===== src/rtl/pipe_pkg.sv =====
// pipe_pkg: definitions shared by the fetch stage and its helpers.
//   - XLEN:            machine word width (32)
//   - fetch_state_e:   fetch controller states (IDLE, REQ, HOLD, DROP)
//   - NOP_WORD:        MIPS sll $0,$0,0, presented in IF/ID on bubbles
//   - RT/RD/IMM bit positions inside an instruction word
//   - sext16():        sign-extend a 16-bit immediate to XLEN
package pipe_pkg;

  localparam int XLEN = 32;

  typedef enum logic [1:0] {
    IDLE = 2'd0,
    REQ  = 2'd1,
    HOLD = 2'd2,
    DROP = 2'd3
  } fetch_state_e;

  localparam logic [XLEN-1:0] NOP_WORD = 32'h0000_0000;

  localparam int RT_MSB  = 20;
  localparam int RT_LSB  = 16;
  localparam int RD_MSB  = 15;
  localparam int RD_LSB  = 11;
  localparam int IMM_MSB = 15;
  localparam int IMM_LSB = 0;

  function automatic logic [XLEN-1:0] sext16(input logic [15:0] v);
    return {{(XLEN-16){v[15]}}, v};
  endfunction

endpackage


===== src/rtl/fetch_skid.sv =====
// fetch_skid: one-entry holding register for a fetched instruction that
// arrived while Decode was stalled.
// Ports:
//   clk, rst_n         clock, asynchronous active-low reset
//   load_i             capture instr_i / pc4_i and mark the entry valid
//   clear_i            invalidate the entry (wins over load_i)
//   instr_i, pc4_i     instruction word and its PC+4
//   instr_o, pc4_o     held contents
//   valid_o            entry holds an instruction
module fetch_skid
  import pipe_pkg::*;
(
  input  logic            clk,
  input  logic            rst_n,
  input  logic            load_i,
  input  logic            clear_i,
  input  logic [XLEN-1:0] instr_i,
  input  logic [XLEN-1:0] pc4_i,
  output logic [XLEN-1:0] instr_o,
  output logic [XLEN-1:0] pc4_o,
  output logic            valid_o
);

  logic [XLEN-1:0] instr_q;
  logic [XLEN-1:0] pc4_q;
  logic            valid_q;

  always_ff @(posedge clk or negedge rst_n) begin
    if (!rst_n) begin
      instr_q <= NOP_WORD;
      pc4_q   <= '0;
      valid_q <= 1'b0;
    end else if (clear_i) begin
      valid_q <= 1'b0;
    end else if (load_i) begin
      instr_q <= instr_i;
      pc4_q   <= pc4_i;
      valid_q <= 1'b1;
    end
  end

  assign instr_o = instr_q;
  assign pc4_o   = pc4_q;
  assign valid_o = valid_q;

endmodule


===== src/rtl/fetch_stage.sv =====
// fetch_stage: instruction fetch plus the IF/ID pipeline register.
// Owns the PC, talks req/valid to instruction memory, honours stall from
// the hazard unit and redirects from branch/jump resolution.
// Ports:
//   clk, rst_n               clock, asynchronous active-low reset
//   stall_i                  hold IF/ID and PC
//   redirect_i/redirect_pc_i branch/jump redirect and its target
//   imem_req/imem_addr       fetch request and word-aligned address
//   imem_valid/imem_rdata    fetch response
//   instr_F, valid_F         IF/ID instruction and its valid flag
//   instru2016/instru1511    rt / rd fields of instr_F
//   oinstru                  sign-extended immediate of instr_F
//   sum2sumOF                PC+4 of instr_F
// Optional: define FETCH_PERF_CNT_EN to add saturating counters
//   perf_fetched / perf_stall / perf_flush.
module fetch_stage
  import pipe_pkg::*;
#(
  parameter logic [XLEN-1:0] RESET_PC  = 32'h0000_0000,
  parameter logic [XLEN-1:0] NOP_INSTR = NOP_WORD
) (
  input  logic            clk,
  input  logic            rst_n,
  input  logic            stall_i,
  input  logic            redirect_i,
  input  logic [XLEN-1:0] redirect_pc_i,
  output logic            imem_req,
  output logic [XLEN-1:0] imem_addr,
  input  logic            imem_valid,
  input  logic [XLEN-1:0] imem_rdata,
  output logic [XLEN-1:0] instr_F,
  output logic [4:0]      instru2016,
  output logic [4:0]      instru1511,
  output logic [XLEN-1:0] oinstru,
  output logic [XLEN-1:0] sum2sumOF,
`ifdef FETCH_PERF_CNT_EN
  output logic [31:0]     perf_fetched,
  output logic [31:0]     perf_stall,
  output logic [31:0]     perf_flush,
`endif
  output logic            valid_F
);

  fetch_state_e state_q, state_d;

  logic [XLEN-1:0] pc_q, pc_d;
  logic [XLEN-1:0] drop_addr_q, drop_addr_d;
  logic [XLEN-1:0] pc_plus4;

  logic [XLEN-1:0] ifid_instr_q;
  logic [XLEN-1:0] ifid_pc4_q;
  logic            ifid_valid_q;

  logic            if_load;
  logic            if_bubble;
  logic [XLEN-1:0] load_instr;
  logic [XLEN-1:0] load_pc4;
  logic            load_valid;

  logic            skid_load;
  logic            skid_clear;
  logic [XLEN-1:0] skid_instr;
  logic [XLEN-1:0] skid_pc4;
  logic            skid_valid;

  // Wraps modulo 2^32 by construction.
  assign pc_plus4 = pc_q + 32'd4;

  // ---------------- FSM: state register ----------------
  always_ff @(posedge clk or negedge rst_n) begin
    if (!rst_n) state_q <= IDLE;
    else        state_q <= state_d;
  end

  // ---------------- FSM: next state ----------------
  always_comb begin
    state_d = state_q;
    case (state_q)
      IDLE: state_d = REQ;
      REQ: begin
        if (redirect_i)                 state_d = imem_valid ? REQ : DROP;
        else if (imem_valid && stall_i) state_d = HOLD;
      end
      HOLD: begin
        if (redirect_i || !stall_i) state_d = REQ;
      end
      // A redirect without a response keeps waiting for the stale one.
      DROP: begin
        if (imem_valid) state_d = REQ;
      end
      default: state_d = IDLE;
    endcase
  end

  // ---------------- FSM: outputs ----------------
  // In DROP the outstanding request must keep its original address even
  // though pc_q already points at the redirect target.
  always_comb begin
    imem_req  = 1'b0;
    imem_addr = pc_q;
    case (state_q)
      REQ:  imem_req = 1'b1;
      DROP: begin
        imem_req  = 1'b1;
        imem_addr = drop_addr_q;
      end
      default: imem_req = 1'b0;
    endcase
  end

  // ---------------- datapath control ----------------
  always_comb begin
    pc_d        = pc_q;
    drop_addr_d = drop_addr_q;
    if_load     = 1'b0;
    if_bubble   = 1'b0;
    load_instr  = skid_instr;
    load_pc4    = skid_pc4;
    load_valid  = skid_valid;
    skid_load   = 1'b0;
    skid_clear  = 1'b0;
    if (redirect_i) begin
      // Redirect overrides stall and any response arriving this cycle.
      pc_d       = {redirect_pc_i[XLEN-1:2], 2'b00};
      if_bubble  = 1'b1;
      skid_clear = 1'b1;
      if (state_q == REQ && !imem_valid) drop_addr_d = pc_q;
    end else begin
      case (state_q)
        REQ: begin
          if (imem_valid && !stall_i) begin
            if_load    = 1'b1;
            load_instr = imem_rdata;
            load_pc4   = pc_plus4;
            load_valid = 1'b1;
            pc_d       = pc_plus4;
          end else if (imem_valid) begin
            skid_load = 1'b1;
          end else if (!stall_i) begin
            if_bubble = 1'b1;
          end
        end
        HOLD: begin
          if (!stall_i) begin
            if_load    = 1'b1;
            pc_d       = pc_plus4;
            skid_clear = 1'b1;
          end
        end
        // IDLE and DROP deliver nothing; insert a bubble unless stalled.
        default: begin
          if (!stall_i) if_bubble = 1'b1;
        end
      endcase
    end
  end

  always_ff @(posedge clk or negedge rst_n) begin
    if (!rst_n) begin
      pc_q        <= RESET_PC;
      drop_addr_q <= RESET_PC;
    end else begin
      pc_q        <= pc_d;
      drop_addr_q <= drop_addr_d;
    end
  end

  // ---------------- IF/ID register ----------------
  always_ff @(posedge clk or negedge rst_n) begin
    if (!rst_n) begin
      ifid_instr_q <= NOP_INSTR;
      ifid_pc4_q   <= '0;
      ifid_valid_q <= 1'b0;
    end else if (if_bubble) begin
      ifid_instr_q <= NOP_INSTR;
      ifid_pc4_q   <= '0;
      ifid_valid_q <= 1'b0;
    end else if (if_load) begin
      ifid_instr_q <= load_instr;
      ifid_pc4_q   <= load_pc4;
      ifid_valid_q <= load_valid;
    end
  end

  fetch_skid u_skid (
    .clk     (clk),
    .rst_n   (rst_n),
    .load_i  (skid_load),
    .clear_i (skid_clear),
    .instr_i (imem_rdata),
    .pc4_i   (pc_plus4),
    .instr_o (skid_instr),
    .pc4_o   (skid_pc4),
    .valid_o (skid_valid)
  );

  assign instr_F    = ifid_instr_q;
  assign sum2sumOF  = ifid_pc4_q;
  assign valid_F    = ifid_valid_q;
  assign instru2016 = ifid_instr_q[RT_MSB:RT_LSB];
  assign instru1511 = ifid_instr_q[RD_MSB:RD_LSB];
  assign oinstru    = sext16(ifid_instr_q[IMM_MSB:IMM_LSB]);

`ifdef FETCH_PERF_CNT_EN
  logic [31:0] perf_fetched_q, perf_stall_q, perf_flush_q;

  always_ff @(posedge clk or negedge rst_n) begin
    if (!rst_n) begin
      perf_fetched_q <= '0;
      perf_stall_q   <= '0;
      perf_flush_q   <= '0;
    end else begin
      if (if_load && !if_bubble && (perf_fetched_q != '1))
        perf_fetched_q <= perf_fetched_q + 32'd1;
      if (stall_i && (perf_stall_q != '1))
        perf_stall_q <= perf_stall_q + 32'd1;
      if (redirect_i && (perf_flush_q != '1))
        perf_flush_q <= perf_flush_q + 32'd1;
    end
  end

  assign perf_fetched = perf_fetched_q;
  assign perf_stall   = perf_stall_q;
  assign perf_flush   = perf_flush_q;
`endif

endmodule


===== config.mk =====
export PLATFORM = asap7
export DESIGN_NAME = fetch_stage
export DESIGN_NICKNAME = d
export VERILOG_FILES = /design/src/rtl/pipe_pkg.sv /design/src/rtl/fetch_skid.sv /design/src/rtl/fetch_stage.sv
export SDC_FILE = /design/constraint.sdc
export NUM_CORES = 1
export LEC_CHECK = 0
export ABC_AREA = 1
export BUFFER_PORTS_ARGS = -buffer_cell BUFx2_ASAP7_75t_R
export CORE_ASPECT_RATIO = 0.6
export CORE_UTILIZATION = 55
export CORNER = BC
export CTS_CLUSTER_SIZE = 40
export DETAILED_ROUTE_END_ITERATION = 10
export PLACE_DENSITY = 0.79
export REMOVE_ABC_BUFFERS = 1
export SLEW_MARGIN = 20
export SYNTH_ARGS = -nofsm -noshare
export SYNTH_HDL_FRONTEND = slang
export SYNTH_SLANG_ARGS = --single-unit

===== constraint.sdc =====
# times in ps, capacitances in fF
create_clock -name clk -period 370 [get_ports clk]
set_input_delay 55.5 -clock clk [delete_from_list [all_inputs] [get_ports clk]]
set_output_delay 55.5 -clock clk [all_outputs]
set_load 2 [all_outputs]

==> qor.csv, run 1 <==
stage,metric,value,unit
sta,Worst Tran Pin Value,182.8,ps
power_and_ir_drop,Power Total,3.598,mW
routing,wl on M2,1.302,mm
cells_and_area,# diodes,0,
routing,M4 routed wirelength,418,um
power_and_ir_drop,worst vdd ir,10.53,mV
sta,max-slew violations,0,
place,Buffers on Ports,202,
yosys,Yosys cell types,33,
clock_network,Skew-Pair Late Insertion Delay,62,ps
global_routing,gr ovfl total,0,
setup_path,R2R Path End,u_skid.pc4_o[29]$_DFFE_PN0P_,
sta,count of final hold-check violations,0,
setup_path,worst path arrival time,240,ps
die,die area,366.5,sq um
die,die width,24.06,um
routing,Iteration-0 DRC Markers,305,
worst_hold_path,Hold WC Path Type,primary input to asynchronous set/reset pin,
die,Core Rows,48,
clock_network,htree depth,4,
setup_path,cell family with most CP delay,flip-flops,
status,status,finished clean,
yosys,Yosys warning count,1,
yosys,Gate Count Post-Synth,1176,
yosys,share of flip-flops with an asynchronous set or reset,1.000,
routing,DRT Pass-1 Iters,5,
setup_path,kind of critical path,flop to primary output,
routing,routed vias/inst,7.096,
die,Initial Utilization,0.5636,
setup_path,reg2reg setup slack,97,ps
clock_network,CTS tree,built,
setup_path,WP data required,315,ps
setup_path,critical-path cell list,"NOR2x2, BUFx6f, NOR2x1, AO21x1, BUFx2",
setup_path,startpoint type of the worst setup path,flop,
setup_path,Worst R2R Start,state_q[0]$_DFFE_PN0P_,
sta,Fin Clk Skew,6.736,ps
yosys,post-synthesis xor/xnor area fraction,0.01698,
power_and_ir_drop,Leak,87.92,nW
clock_network,Post-CTS Setup Repair Bufs,0,
setup_path,critical path endpoint category,primary output,
power_and_ir_drop,pwr dens,19460,nW/um^2
cells_and_area,share of cells above drive strength 1,0.2399,
routing,drt total wl,3.427,mm
yosys,syn avg cell area,0.1365,sq um
global_routing,vias in the first global route,10290,
sta,Max Freq,3385,MHz
global_routing,largest net degree at the start of global routing,73,
cells_and_area,nets@finish,1538,
setup_path,Max stage delay on crit path,62,ps
clock_network,hold buffer count at CTS,0,
routing,via count,11180,
yosys,adder-cell share of the synthesized area,0,
cells_and_area,Area Overhead vs Synth,15.17,%
die,core area,284.8,sq um
routing,DR WL M3,1.543,mm
die,Die Y-Extent,15.23,um
routing,post-route ant nets,0,
clock_network,CTS-repair resized insts,0,
clock_network,Clock Tree Buf Depth,2,
yosys,largest family of logic cells by synthesized area,compound AO/OA/AOI/OAI gates,
setup_path,"Max FO, Critical Path",61,
yosys,top cell type by total area after synthesis,DFFASRHQNx1,
place,post-DP HPWL,2.431,mm
clock_network,Sinks on Clock Net,188,
sta,setup ws final,74.60,ps
sta,final critical-path required period,295.4,ps
global_routing,gr usage total,0.1156,
die,Top Ports,209,
place,Placer Congestion,0.5613,
sta,period utilisation layout,0.7984,
yosys,predominant post-synthesis flop cell,DFFASRHQNx1,
sta,setup_tns,0,ps
yosys,compound-gate portion of the synthesized area,0.2340,
setup_path,slowest CP cell,DFFASRHQNx1,
routing,top sig layer,M5,
routing,post-detailed-route wirelength per cell,2.174,um
yosys,post-synth top area share,0.4439,
run,Max Cap Violations,0,
place,Place WS,85.86,ps
yosys,"top cells by area, synth","DFFASRHQNx1 (44%), NOR2x1 (8.9%), AO21x1 (8.3%), OAI21x1 (7.3%), NAND2x1 (5.1%)",
setup_path,worst path bufs/invs,2,
yosys,post-synthesis simple-gate area fraction,0.2023,
clock_network,CTS Buf Count,17,
yosys,Yosys reg bits,188,
clock_network,clk slew on worst S/H paths,10,ps
yosys,mapped cell area,160.5,sq um
sta,unrepaired setup endpoints after global routing,false,
sta,Rel. slew slack,0.4286,
routing,DRC Markers,0,
clock_network,CTS Root Cell,BUFx8,
sta,endpoints failing setup,0,
yosys,register area share after synthesis,0.4439,
setup_path,R2R depth,6,
global_routing,first-pass GRT wire length,5.362,mm
-- power by group --
| group | leakage [nW] | switching, mW | internal, mW |
|---|---|---|---|
| Combinational | 60.4 | 0.785 | 0.686 |
| Clock | 6.64 | 0.312 | 0.500 |
| Sequential | 20.9 | 0.252 | 1.06 |
-- cell type report --
type | instances | area, sq um
timing repair buffer | 219 | 16.65
multi-input combinational | 718 | 73.02
tap | 96 | 2.799
fill | 1530 | 99.95
clock buffer | 25 | 6.474
inverter | 133 | 5.905
clock inverter | 5 | 0.3791
sequential | 188 | 71.27
tie | 192 | 8.398
-- state kept, by name, summed over array words and instances, names as in the netlist --
register and cells:
pc_q 30, valid_F 1, u_skid.instr_o 32, instr_F 32
state_q 2, drop_addr_q 30, u_skid.valid_o 1, u_skid.pc4_o 30
sum2sumOF 30
-- through the flow --
stage	hold WS, ps	area [sq um]	std cells	util
after floorplan	36.94	158.4	1231	-
after global placement	37.73	178.0	1546	0.6251
final	5.981	184.9	1576	0.6491
after CTS	5.183	184.9	1576	0.6491
after detailed placement	38.36	178.0	1546	0.6251
after global routing	3.569	184.9	1576	0.6491
-- cell usage after synthesis, types with 5 or more instances --
library cell	n
BUFx2	106
OAI22x1	32
AND3x1	7
NAND2x2	5
OA21x2	14
AOI21x1	32
AO21x1	152
INVx1	128
AO22x1	9
OAI21x1	100
NAND3x1	6
AOI22x1	9
XOR2x2	13
OR2x2	15
DFFASRHQNx1	188
NOR2x1	163
AND2x2	42
BUFx3	23
NAND2x1	94
NOR3x1	10
-- cell usage in the layout (no fill, tap or decap) --
cell type	netlist	final
BUFx16f	0	16
NOR3x1	10	10
INVx1	128	128
OR4x1	3	3
AND4x1	1	1
TIELOx1	1	4
BUFx3	23	10
AND4x2	1	1
AO21x1	152	152
OAI22x1	32	32
AOI22x1	9	9
OR2x2	15	15
INVx2	4	4
BUFx6f	2	7
BUFx2	106	205
AOI211x1	1	1
AND3x4	0	1
BUFx8	0	2
AOI21x1	32	32
TIEHIx1	1	188
NAND2x2	5	6
OA21x2	14	14
AO32x1	1	1
INVx3	1	5
AND2x2	42	42
NOR2x1	163	162
NOR2x2	4	5
NAND3x1	6	6
XOR2x2	13	13
XNOR2x2	4	4
BUFx4	0	1
AND3x1	7	6
INVx4	0	1
AO22x1	9	9
BUFx12	0	3
OAI21x1	100	100
NAND2x1	94	93
DFFASRHQNx1	188	188
-- metal layers --
layer | vias up | track usage
M3 | 815 | 0.2115
M7 | - | 0
M2 | 6099 | 0.2816
M5 | 0 | 0.03906
M6 | 0 | 0
M4 | 172 | 0.03952
M1 | 4097 | -
-- cell families (layout without fill, tap and decap cells) --
| family | count (synthesis) | in the layout |
|---|---|---|
| DFF | 188 | 188 |
| AOI/OAI and AO/OA | 350 | 350 |
| xor gates and xnor gates | 17 | 17 |
| and+or+nand+nor | 351 | 351 |
| buffers and inverters | 268 | 382 |
| other | 2 | 192 |
-- worst max path at each step --
stage                                      start                      endpoint  cells after the start
after global routing      state_q[1]$_DFFE_PN0P_                 imem_addr[19]                      5
after floorplan                       redirect_i  u_skid.pc4_o[21]$_DFFE_PN0P_                      6
after detailed placement              redirect_i  u_skid.pc4_o[25]$_DFFE_PN0P_                      7
after global placement                redirect_i  u_skid.pc4_o[29]$_DFFE_PN0P_                      7
final                     state_q[1]$_DFFE_PN0P_                 imem_addr[18]                      5
after CTS                 state_q[1]$_DFFE_PN0P_                  imem_addr[2]                      5
(Power assumes the default switching activity.)
==> run 2, diff against run 1 <==
clock period = 300 ps   (was 370 ps; I/O delays follow)
==> run 2 against run 1 <==
Die area unchanged; routed wire length increased by 2.3%; sequential share of layout area down 1.0 points; global-route usage is 0.25 points higher; largest cell class unchanged; clock-buffer cell count down 1; combinational power grew 29%; non-clock buffer count up 63.
==> qor.csv, run 2 (synthesized netlist as in run 1, its figures left out) <==
stage,metric,value,unit
cells_and_area,Area Overhead vs Synth,18.26,%
cells_and_area,most frequent cells in the layout,"BUFx2 (253), DFFASRHQNx1 (188), TIEHIx1 (188), NOR2x1 (162), AO21x1 (152)",
die,die area,366.5,sq um
routing,wl on M2,1.340,mm
routing,drt total wl,3.505,mm
sta,Max Freq,3448,MHz
global_routing,M3 usage,0.2172,
sta,max-slew violations,0,
global_routing,vias in the first global route,10690,
power_and_ir_drop,Pint,2.805,mW
cells_and_area,Final Util,0.6666,
global_routing,gr ovfl total,0,
clock_network,CTS Buf Count,17,
sta,final critical-path required period,290.0,ps
cells_and_area,FF/Latch Area,71.27,sq um
global_routing,M4 GRT Util,0.03260,
status,status,finished clean,
global_routing,M2 global-route usage,0.2964,
cells_and_area,multi-input gate area in the final layout,73.02,sq um
place,Placer Congestion,0.5670,
clock_network,CTS-repair resized insts,0,
die,Top Ports,209,
die,Die Y-Extent,15.23,um
routing,M4 routed wirelength,410,um
cells_and_area,nets@finish,1601,
setup_path,kind of critical path,flop to primary output,
power_and_ir_drop,Leak,91.32,nW
sta,period utilisation layout,0.9668,
cells_and_area,# diodes,0,
clock_network,htree depth,4,
clock_network,Sinks on Clock Net,188,
power_and_ir_drop,switching power share of the total,0.3749,
setup_path,WP data required,255,ps
routing,via count,11550,
routing,DR WL M3,1.594,mm
routing,routed vias/inst,7.049,
die,die width,24.06,um
power_and_ir_drop,logic gate share of total power,0.421,
clock_network,Post-CTS Setup Repair Bufs,0,
sta,count of final hold-check violations,0,
routing,post-detailed-route wirelength per cell,2.140,um
sta,Worst Tran Pin Value,135.7,ps
sta,setup ws final,9.966,ps
sta,endpoints failing setup,0,
setup_path,"Max FO, Critical Path",37,
global_routing,largest net degree at the start of global routing,72,
power_and_ir_drop,Clk pwr share,0.224,
setup_path,startpoint type of the worst setup path,flop,
setup_path,critical path endpoint category,primary output,
run,Max Cap Violations,0,
global_routing,gr usage total,0.1181,
power_and_ir_drop,worst vdd ir,12.20,mV
sta,Rel. slew slack,0.5758,
power_and_ir_drop,Flop pwr share,0.355,
routing,DRT Pass-1 Iters,4,
clock_network,CTS Root Cell,BUFx8,
clock_network,Clock Tree Buf Depth,2,
cells_and_area,share of cells above drive strength 1,0.2704,
clock_network,clk slew on worst S/H paths,10,ps
routing,post-route ant nets,0,
sta,setup_tns,0,ps
power_and_ir_drop,pwr dens,23630,nW/um^2
clock_network,CTS tree,built,
cells_and_area,"most common cell after layout, fill and taps aside",BUFx2,
routing,DRC Markers,0,
setup_path,worst path arrival time,245,ps
die,Core Rows,48,
power_and_ir_drop,switching power,1.682,mW
global_routing,Most Crowded Layer GR,M2,
place,Place WS,46.87,ps
sta,unrepaired setup endpoints after global routing,false,
worst_hold_path,Hold WC Path Type,primary input to flop,
clock_network,Skew-Pair Late Insertion Delay,61,ps
global_routing,first-pass GRT wire length,5.498,mm
die,Initial Utilization,0.5636,
place,Buffers on Ports,202,
die,core area,284.8,sq um
cells_and_area,fillers,1506,
clock_network,hold buffer count at CTS,50,
place,post-DP HPWL,2.495,mm
routing,Iteration-0 DRC Markers,259,
sta,Fin Clk Skew,5.701,ps
-- run 2: path summary, 6_finish.rpt --
path	from	depth (start not counted)	end	slack, ps
setup / recovery	state_q[1]$_DFFE_PN0P_	5	imem_addr[11]	10
hold / removal	redirect_pc_i[28]	3	pc_q[28]$_DFFE_PN0P_	6
setup reg to reg	state_q[0]$_DFFE_PN0P_	6	instr_F[22]$_DFFE_PN0P_	53
hold reg to reg	u_skid.pc4_o[28]$_DFFE_PN0P_	1	u_skid.pc4_o[28]$_DFFE_PN0P_	38
max in group asynchronous	rst_n	3	u_skid.instr_o[27]$_DFFE_PN0P_	208
min in group asynchronous	rst_n	2	instr_F[18]$_DFFE_PN0P_	7
-- run 2: layout make-up --
type / instances / area share
Clock buffer: 24 / 0.03417
Multi-Input combinational cell: 718 / 0.3846
Clock inverter: 5 / 0.002073
Timing Repair Buffer: 282 / 0.1137
Inverter: 133 / 0.03110
Sequential cell: 188 / 0.3754
Tap cell: 96 / 0.01474
Tie cell: 192 / 0.04423
-- run 2: critical path, stage by stage (launching register included) --
cell and delay (ps):
DFFASRHQNx1 63, NOR2x2 18, BUFx6f 20, NOR2x1 16
AO21x1 18, BUFx2 16
-- run 2: routing by layer --
layer	vias to the layer above	part of all wire
M1	4222	-
M2	6331	0.38
M3	818	0.45
M4	175	0.12
M5	0	0.045
M6	0	0
M7	-	0
-- run 2: power by group through the flow --
stage | Clock, mW | Sequential [mW] | Combinational, mW
2_1_floorplan | 0 | 1.59 | 1.49
3_3_place_gp | 0 | 1.60 | 1.85
3_5_place_dp | 0 | 1.60 | 1.87
4_1_cts | 1.01 | 1.59 | 1.89
5_1_grt | 1.04 | 1.61 | 1.98
6_report | 1.00 | 1.59 | 1.89
-- run 2: stage by stage --
step,hold WS [ps],cells,power (mW),cell area (sq um)
after CTS,1.042,1637,4.490,189.8
after global routing,2.851,1638,4.629,189.9
after global placement,37.75,1558,3.447,179.3
after detailed placement,38.07,1558,3.474,179.3
after floorplan,28.10,1231,3.079,158.4
final,6.307,1638,4.487,189.9
==> run 3, diff against run 2 <==
CAP_MARGIN = 20   (was not set)
CORE_UTILIZATION = 52   (was 55)
clock period = 240 ps   (was 300 ps; I/O delays follow)
==> run 3 against run 2 <==
The run now ends with setup timing unresolved; power rose by 34%; non-clock buffer count rose by 73; routed wire length rose by 6.0%; sequential power rose by 23%; clock skew rose by 0.27 ps; critical path type is now flop to flop; combinational power rose by 47%; cell area rose by 5.0%; register-to-register slack got worse by 93 ps; setup slack got worse by 50 ps.
==> qor.csv, run 3 (synthesized netlist as in run 1, its figures left out) <==
stage,metric,value,unit
setup_path,kind of critical path,flop to flop,
status,failing checks,setup timing,
worst_hold_path,Hold WC Path Type,primary input to asynchronous set/reset pin,
sta,Rel. slew slack,0.3978,
power_and_ir_drop,pwr dens,30110,nW/um^2
cells_and_area,share of cells above drive strength 1,0.3127,
global_routing,largest net degree at the start of global routing,81,
power_and_ir_drop,Leak,100.4,nW
run,Max Cap Violations,0,
setup_path,Worst R2R Start,state_q[1]$_DFFE_PN0P_,
sta,endpoints failing setup,38,
routing,routed vias/inst,7.048,
routing,drt total wl,3.714,mm
routing,post-detailed-route wirelength per cell,2.162,um
power_and_ir_drop,worst vdd ir,8.353,mV
setup_path,startpoint type of the worst setup path,flop,
sta,max-slew violations,0,
global_routing,gr ovfl total,0,
die,Core Rows,50,
cells_and_area,# diodes,0,
sta,period utilisation layout,1.167,
sta,count of final hold-check violations,0,
global_routing,vias in the first global route,11140,
routing,Iteration-0 DRC Markers,258,
sta,Fin Clk Skew,5.971,ps
clock_network,clk slew on worst S/H paths,10,ps
place,Buffers on Ports,202,
routing,DRC Markers,0,
clock_network,CTS tree,built,
sta,final critical-path required period,280.2,ps
setup_path,R2R Path End,sum2sumOF[27]$_DFFE_PN0P_,
cells_and_area,most frequent cells in the layout,"BUFx2 (255), DFFASRHQNx1 (188), TIEHIx1 (188), AO21x1 (152), NOR2x1 (149)",
die,Top Ports,209,
sta,hold slack,0.7618,ps
die,core area,305.5,sq um
routing,post-route ant nets,0,
sta,setup_tns,-804.0,ps
cells_and_area,Area Overhead vs Synth,24.23,%
clock_network,CTS Root Cell,BUFx8,
status,status,"complete, but fails checks",
place,post-DP HPWL,2.635,mm
cells_and_area,fillers,1594,
die,die area,385.3,sq um
power_and_ir_drop,Power Total,6.006,mW
clock_network,CTS Buf Count,17,
die,Die Y-Extent,15.61,um
cells_and_area,"most common cell after layout, fill and taps aside",BUFx2,
sta,Worst Tran Pin Value,192.7,ps
die,die width,24.68,um
clock_network,Sinks on Clock Net,188,
place,Placer Congestion,0.5877,
setup_path,critical path endpoint category,flop,
sta,Max Freq,3569,MHz
setup_path,R2R depth,7,
clock_network,Clock Tree Buf Depth,2,
die,Initial Utilization,0.5256,
global_routing,gr usage total,0.1157,
clock_network,Skew-Pair Late Insertion Delay,62,ps
routing,DRT Pass-1 Iters,4,
sta,setup ws final,-40.19,ps
sta,unrepaired setup endpoints after global routing,true,
setup_path,worst path arrival time,323,ps
global_routing,first-pass GRT wire length,5.693,mm
setup_path,"Max FO, Critical Path",80,
setup_path,WP data required,283,ps
routing,via count,12110,
clock_network,htree depth,4,
setup_path,reg2reg setup slack,-40,ps
cells_and_area,nets@finish,1675,
==> run 3: critical path, cell delays in order (launching register included) <==
cell and delay [ps]:
DFFASRHQNx1 51, BUFx3 18, BUFx3 16, AND4x2 30
NAND2x2 14, BUFx24 26, AO21x1 38, OAI21x1 9
==> run 3: final cells by class <==
type                       instances  area (sq um)  share of cell area
clock inverter                     7        0.6124            0.003070
tap                              100         2.916             0.01462
timing repair buffer             355         29.34              0.1471
clock buffer                      24         6.503             0.03260
sequential                       188         71.27              0.3573
tie                              192         8.398             0.04211
inverter                         133         5.905             0.02961
multi-input combinational        719         74.50              0.3736
==> run 3: metal layers <==
| metal | share of wire | wire, um | global-route usage |
|---|---|---|---|
| M7 | 0 | 0 | 0 |
| M4 | 0.14 | 503 | 0.03294 |
| M6 | 0 | 0 | 0 |
| M3 | 0.45 | 1689 | 0.2148 |
| M5 | 0.042 | 155 | 0.03449 |
| M2 | 0.37 | 1366 | 0.2895 |
==> run 3: timing repair <==
action / CTS / global route
resized for setup: 12 / 55
hold buffers: 77 / 1
setup endpoints to repair: 29 / 39
hold endpoints to repair: 121 / 1
cloned: 0 / 7
setup buffers: 3 / 7
pin swaps: 1 / 10
==> run 3: power breakdown <==
group	internal [mW]	switching, mW
clock network	0.784	0.504
registers	1.64	0.308
logic	1.35	1.42
==> run 3: worst max-delay path by stage <==
stage | startpoint | end | slack (ps) | cells past startpoint
5_1_grt | state_q[1]$_DFFE_PN0P_ | sum2sumOF[20]$_DFFE_PN0P_ | -33 | 7
3_3_place_gp | state_q[0]$_DFFE_PN0P_ | sum2sumOF[29]$_DFFE_PN0P_ | 19 | 7
6_report | state_q[1]$_DFFE_PN0P_ | sum2sumOF[27]$_DFFE_PN0P_ | -40 | 7
3_5_place_dp | state_q[0]$_DFFE_PN0P_ | sum2sumOF[29]$_DFFE_PN0P_ | 16 | 7
2_1_floorplan | redirect_i | u_skid.pc4_o[21]$_DFFE_PN0P_ | -363 | 6
4_1_cts | state_q[0]$_DFFE_PN0P_ | imem_addr[9] | -4 | 5
==> run 3: per-stage QoR <==
stage	util	std cells	setup slack, ps	instance area [sq um]
detailed placement	0.5979	1592	16.43	182.6
CTS	0.6411	1703	-4.179	195.8
finish	0.6529	1718	-40.19	199.4
floorplan	-	1231	-362.8	158.4
global route	0.6529	1718	-33.47	199.4
global placement	0.5979	1592	18.77	182.6
